--- src/rtl/rf_scoreboard.sv ---
// rf_scoreboard: tracks register-file destinations of long-latency ops
// (mul/div/load-miss) from issue to writeback and stalls decode on RAW hazards,
// WAW-depth overflow on the destination, or a full tracker.
//
// Ports
//   clk, arst_n          clock (rising edge), async active-low reset
//   rs1, rs2             decode source indices
//   rs1_used, rs2_used   decode instruction actually reads that source
//   issue_valid/issue_rd tracked long-latency op wants to issue, its destination
//   wb_valid/wb_rd       tracked op writes back this cycle, its destination
//   stall                combinational decode/fetch hold
//   busy                 per-register pending flag (from registered counts)
//   inflight             total outstanding tracked writes (registered)
//   err                  sticky: writeback to a register with nothing pending
module rf_scoreboard #(
  parameter  int NUM_REGS     = 32,
  parameter  int MAX_PER_REG  = 3,
  parameter  int MAX_INFLIGHT = 4,
  localparam int IW = $clog2(NUM_REGS),
  localparam int CW = $clog2(MAX_PER_REG + 1),
  localparam int TW = $clog2(MAX_INFLIGHT + 1)
) (
  input  logic                clk,
  input  logic                arst_n,
  input  logic [IW-1:0]       rs1,
  input  logic [IW-1:0]       rs2,
  input  logic                rs1_used,
  input  logic                rs2_used,
  input  logic                issue_valid,
  input  logic [IW-1:0]       issue_rd,
  input  logic                wb_valid,
  input  logic [IW-1:0]       wb_rd,
  output logic                stall,
  output logic [NUM_REGS-1:0] busy,
  output logic [TW-1:0]       inflight,
  output logic                err
);

  // Per-register outstanding-write counts; entry 0 is hardwired to zero so
  // x0 can never look pending.
  logic [NUM_REGS-1:0][CW-1:0] cnt;
  logic accept, ret, rd_full, tot_full, raw;

  assign cnt[0]  = '0;
  assign busy[0] = 1'b0;

  // Hazard terms all use registered state: a writeback releases its
  // dependents one cycle later, matching when the RF write lands.
  assign raw      = (rs1_used & busy[rs1]) | (rs2_used & busy[rs2]);
  assign rd_full  = issue_valid & (issue_rd != '0) & (cnt[issue_rd] == CW'(MAX_PER_REG));
  assign tot_full = issue_valid & (inflight == TW'(MAX_INFLIGHT));
  assign stall    = raw | rd_full | tot_full;

  assign accept = issue_valid & ~stall & (issue_rd != '0);
  // busy[0] is 0, so this also ignores wb_rd == 0.
  assign ret    = wb_valid & busy[wb_rd];

  for (genvar r = 1; r < NUM_REGS; r++) begin : g_reg
    logic [CW-1:0] q;
    logic          inc, dec;

    assign inc = accept & (issue_rd == IW'(r));
    assign dec = ret & (wb_rd == IW'(r));

    // Issue and retire of the same rd in one cycle cancel out.
    always_ff @(posedge clk or negedge arst_n) begin
      if (!arst_n)            q <= '0;
      else if (inc && !dec)   q <= q + 1'b1;
      else if (dec && !inc)   q <= q - 1'b1;
    end

    assign cnt[r]  = q;
    assign busy[r] = (q != '0);
  end

  always_ff @(posedge clk or negedge arst_n) begin
    if (!arst_n) begin
      inflight <= '0;
      err      <= 1'b0;
    end else begin
      if (accept && !ret)      inflight <= inflight + 1'b1;
      else if (ret && !accept) inflight <= inflight - 1'b1;
      // Writeback with nothing pending on a real register is a protocol error.
      if (wb_valid && (wb_rd != '0) && !busy[wb_rd]) err <= 1'b1;
    end
  end

endmodule
--- config.mk ---
export PLATFORM = ihp-sg13g2
export DESIGN_NAME = rf_scoreboard
export DESIGN_NICKNAME = d
export VERILOG_FILES = /design/src/rtl/rf_scoreboard.sv
export SDC_FILE = /design/constraint.sdc
export NUM_CORES = 1
export LEC_CHECK = 0
export BUFFER_PORTS_ARGS = -buffer_cell sg13g2_buf_4
export CAP_MARGIN = 10
export CORE_AREA = 25 25 168 171
export CTS_BUF_LIST = sg13g2_buf_2 sg13g2_buf_4 sg13g2_buf_8
export CTS_CLUSTER_DIAMETER = 30
export DETAILED_ROUTE_END_ITERATION = 10
export DIE_AREA = 0 0 193 196
export GPL_TIMING_DRIVEN = 0
export PLACE_DENSITY = 0.66
export SYNTH_ARGS = -nofsm -noshare
export SYNTH_HDL_FRONTEND = slang
export SYNTH_SLANG_ARGS = --single-unit
--- constraint.sdc ---
create_clock -name clk -period 6.65 [get_ports clk]
set_clock_uncertainty 0.05 [all_clocks]
set_input_delay 1.6625 -clock clk [delete_from_list [all_inputs] [get_ports clk]]
set_output_delay 1.6625 -clock clk [all_outputs]
set_load 0.01 [all_outputs]
==> flow_summary.toml <==
[die]
core_area_sq_mm = 0.0205
die_h_um = 196
rows = 38
die_area_sq_mm = 0.0378
num_io_pins = 63
fp.dieW_um = 193
start_util_pct = 48.9
n_tap_cell = 0

[power_and_ir_drop]
power.density_mw_per_mm2 = 163
leakagePower_nw = 626
ir_drop_v = 0.00568

[critical_path]
path_max_fanout = 8
path_class = "input port to output port"
crit_path_start_kind = "input port"
reg2reg_slack_ps = 4310
r2r_start = "g_reg[4].q[1]$_DFFE_PN0P_"
r2r_cells = 12
timing.rr.end = "g_reg[29].q[1]$_DFFE_PN0P_"
cp.arrival_ps = 3860
cp-end-kind = "output port"
crit_required_ps = 4940

[drt]
drt_pass1_iterations = 4
routed_wl_um = 26400
via_count = 5387
post_drt_wl_per_cell_um = 34.6
route.antenna.remaining_nets = 0
drc_errors = 0
initialDrtViolationCount = 396
via_per_inst = 7.06

[synth]
synth.avg_cell_area_sq_um = 15.5
synthTopCellsByArea = "dfrbpq_1 (32%), mux4_1 (9.9%), xnor2_1 (9.4%)"
syn_inst = 646
seq_area_frac_synth_pct = 32.3
synth-warning-count = 1
syn_area_sq_mm = 0.0100
synthDistinctLibCells = 36
yosysTopAreaCellShare_pct = 32.3
syn_nets = 672
synth-seq-cells = 66
synth_top_area_cell = "dfrbpq_1"

[grt]
grt_pass1_wl_um = 39700
grt-ovfl-total = 0
grt_max_degree = 17
grt_antenna_before_repair = 0
grt_pass1_vias = 5369
grt_util_all_layers_pct = 9.48

[final_layout]
nFillCells = 1143
antenna_cells = 0
layout_commonest_cell = "inv_1"
final_nets = 777
syn_to_final_growth_pct = 14.7
layout_common_cells = "inv_1 (72), dfrbpq_1 (66), xnor2_1 (65)"
utilization_pct = 56.1
drive_gt1_share_pct = 18.6

[clock_network]
cts_setup_buffers = 0
cts_htree_levels = 4
cts_sinks = 66
ctsHoldBuffers = 0
numCtsBuffers = 17
post_cts_resized = 0
clkTransAtPathRegs_ps = 30
cts_tree = "built"
clkLatencyLatePin_ps = 230
cts.path.max_buffers = 2
root_buffer = "buf_8"

[timing]
fin_crit_sh_pct = 83.9
slew_headroom_pct = 82.3
rsz0062_at_grt = "no"
drv_slew = 0
hold_violations = 0
fanout_violations = 1
worstMarginPinSlew_ps = 443
setup_violations = 0
final.setup.tns_ps = 0
fmax_mhz = 179
min_period_ps = 5580

[hold_path]
hold_start = "err$_DFFE_PN0P_"
hold_path_class = "flip-flop to flip-flop"
hold_path_end = "err$_DFFE_PN0P_"
holdPathStages = 1

[job]
drv_cap = 0

[placed_design]
hpwl_um = 22000
gp_routability_congestion = 0.548
numPortBuffers = 51

[run_status]
status = "finished, violations left"
violations = "fanout limit"
## per-layer routing
metal / GRT usage, % / vias to the layer above / wire (um)
Metal2: 23.6 / 2538 / 12700
Metal1: - / 2568 / -
Metal5: 0 / - / 42
Metal4: 0.268 / 4 / 2090
Metal3: 14.9 / 277 / 11500
## cells in the mapped netlist, drive strengths merged
| library cell | instances |
|---|---|
| inv | 58 |
| and2 | 10 |
| mux4 | 26 |
| or4 | 1 |
| nand3 | 34 |
| o21ai | 40 |
| nand4 | 16 |
| nand3b | 4 |
| xnor2 | 65 |
| a21oi | 54 |
| nor4 | 26 |
| a22oi | 15 |
| or2 | 6 |
| mux2 | 16 |
| nor2 | 55 |
| dfrbpq | 66 |
| nand2b | 12 |
| and3 | 3 |
| nor2b | 20 |
| a221oi | 7 |
| or3 | 1 |
| and4 | 1 |
| nand2 | 51 |
| nor3 | 13 |
| tielo | 1 |
| buf | 43 |
| a21o | 2 |
## worst max path at each step
stage | startpoint | end | slack [ps] | cells after the start
after floorplan | issue_rd[1] | stall | 2120 | 12
after global placement | issue_rd[1] | stall | 1760 | 11
after detailed placement | issue_rd[0] | stall | 1080 | 15
after CTS | issue_rd[0] | stall | 1080 | 15
after global routing | issue_rd[0] | stall | 890 | 15
final | issue_rd[0] | stall | 1070 | 15
## critical path: stages
cell and delay [ps]:
buf_8 70, buf_8 80, buf_1 320, mux4_1 340, a22oi_1 110, nand2_1 70, nand3_1 90, nand3_1 90
buf_4 100, buf_1 190, nor2_2 250, buf_8 140, buf_1 200, inv_1 70, buf_4 90
## through the flow
step                instance area, sq um  std cells  hold slack (ps)  power (W)  setup WS, ps
CTS                                11500        763              246    0.00187          1080
global route                       11500        763              257    0.00196           887
floorplan                          10000        646              230    0.00123          2120
global placement                   10800        697              231    0.00151          1760
finish                             11500        763              240    0.00187          1070
detailed placement                 11000        732              236    0.00154          1080
## power breakdown
part	internal (W)	total, W	switching [W]
registers	0.000704	0.000790	0.0000857
logic	0.000363	0.000756	0.000394
clock network	0.000192	0.000322	0.000130
## sequential cells by signal, summed over array words and instances, names as in the netlist
name / cells
inflight: 3
err: 1
g.q: 62
## kinds of logic after synthesis
| kind of cell | count (synthesis) | share of synthesized area, % |
|---|---|---|
| AND/OR/NAND/NOR | 253 | 25.4 |
| AO/OA/AOI/OAI | 118 | 11.4 |
| buffers and inverters | 101 | 8.65 |
| flip-flops | 66 | 32.3 |
| XOR/XNOR | 65 | 9.41 |
| multiplexers | 42 | 12.8 |
| other | 1 | 0.0724 |
## layout make-up
type	count	area, sq um	share of cell area [%]
inverter	58	316	2.75
clock inverter	14	76.2	0.663
multi-input combinational	478	5910	51.5
timing repair buffer	86	994	8.65
sequential	66	3230	28.1
buffer	43	552	4.80
clock buffer	17	401	3.49
tie	1	7.26	0.0631
Power figures use the tool's default switching activity.
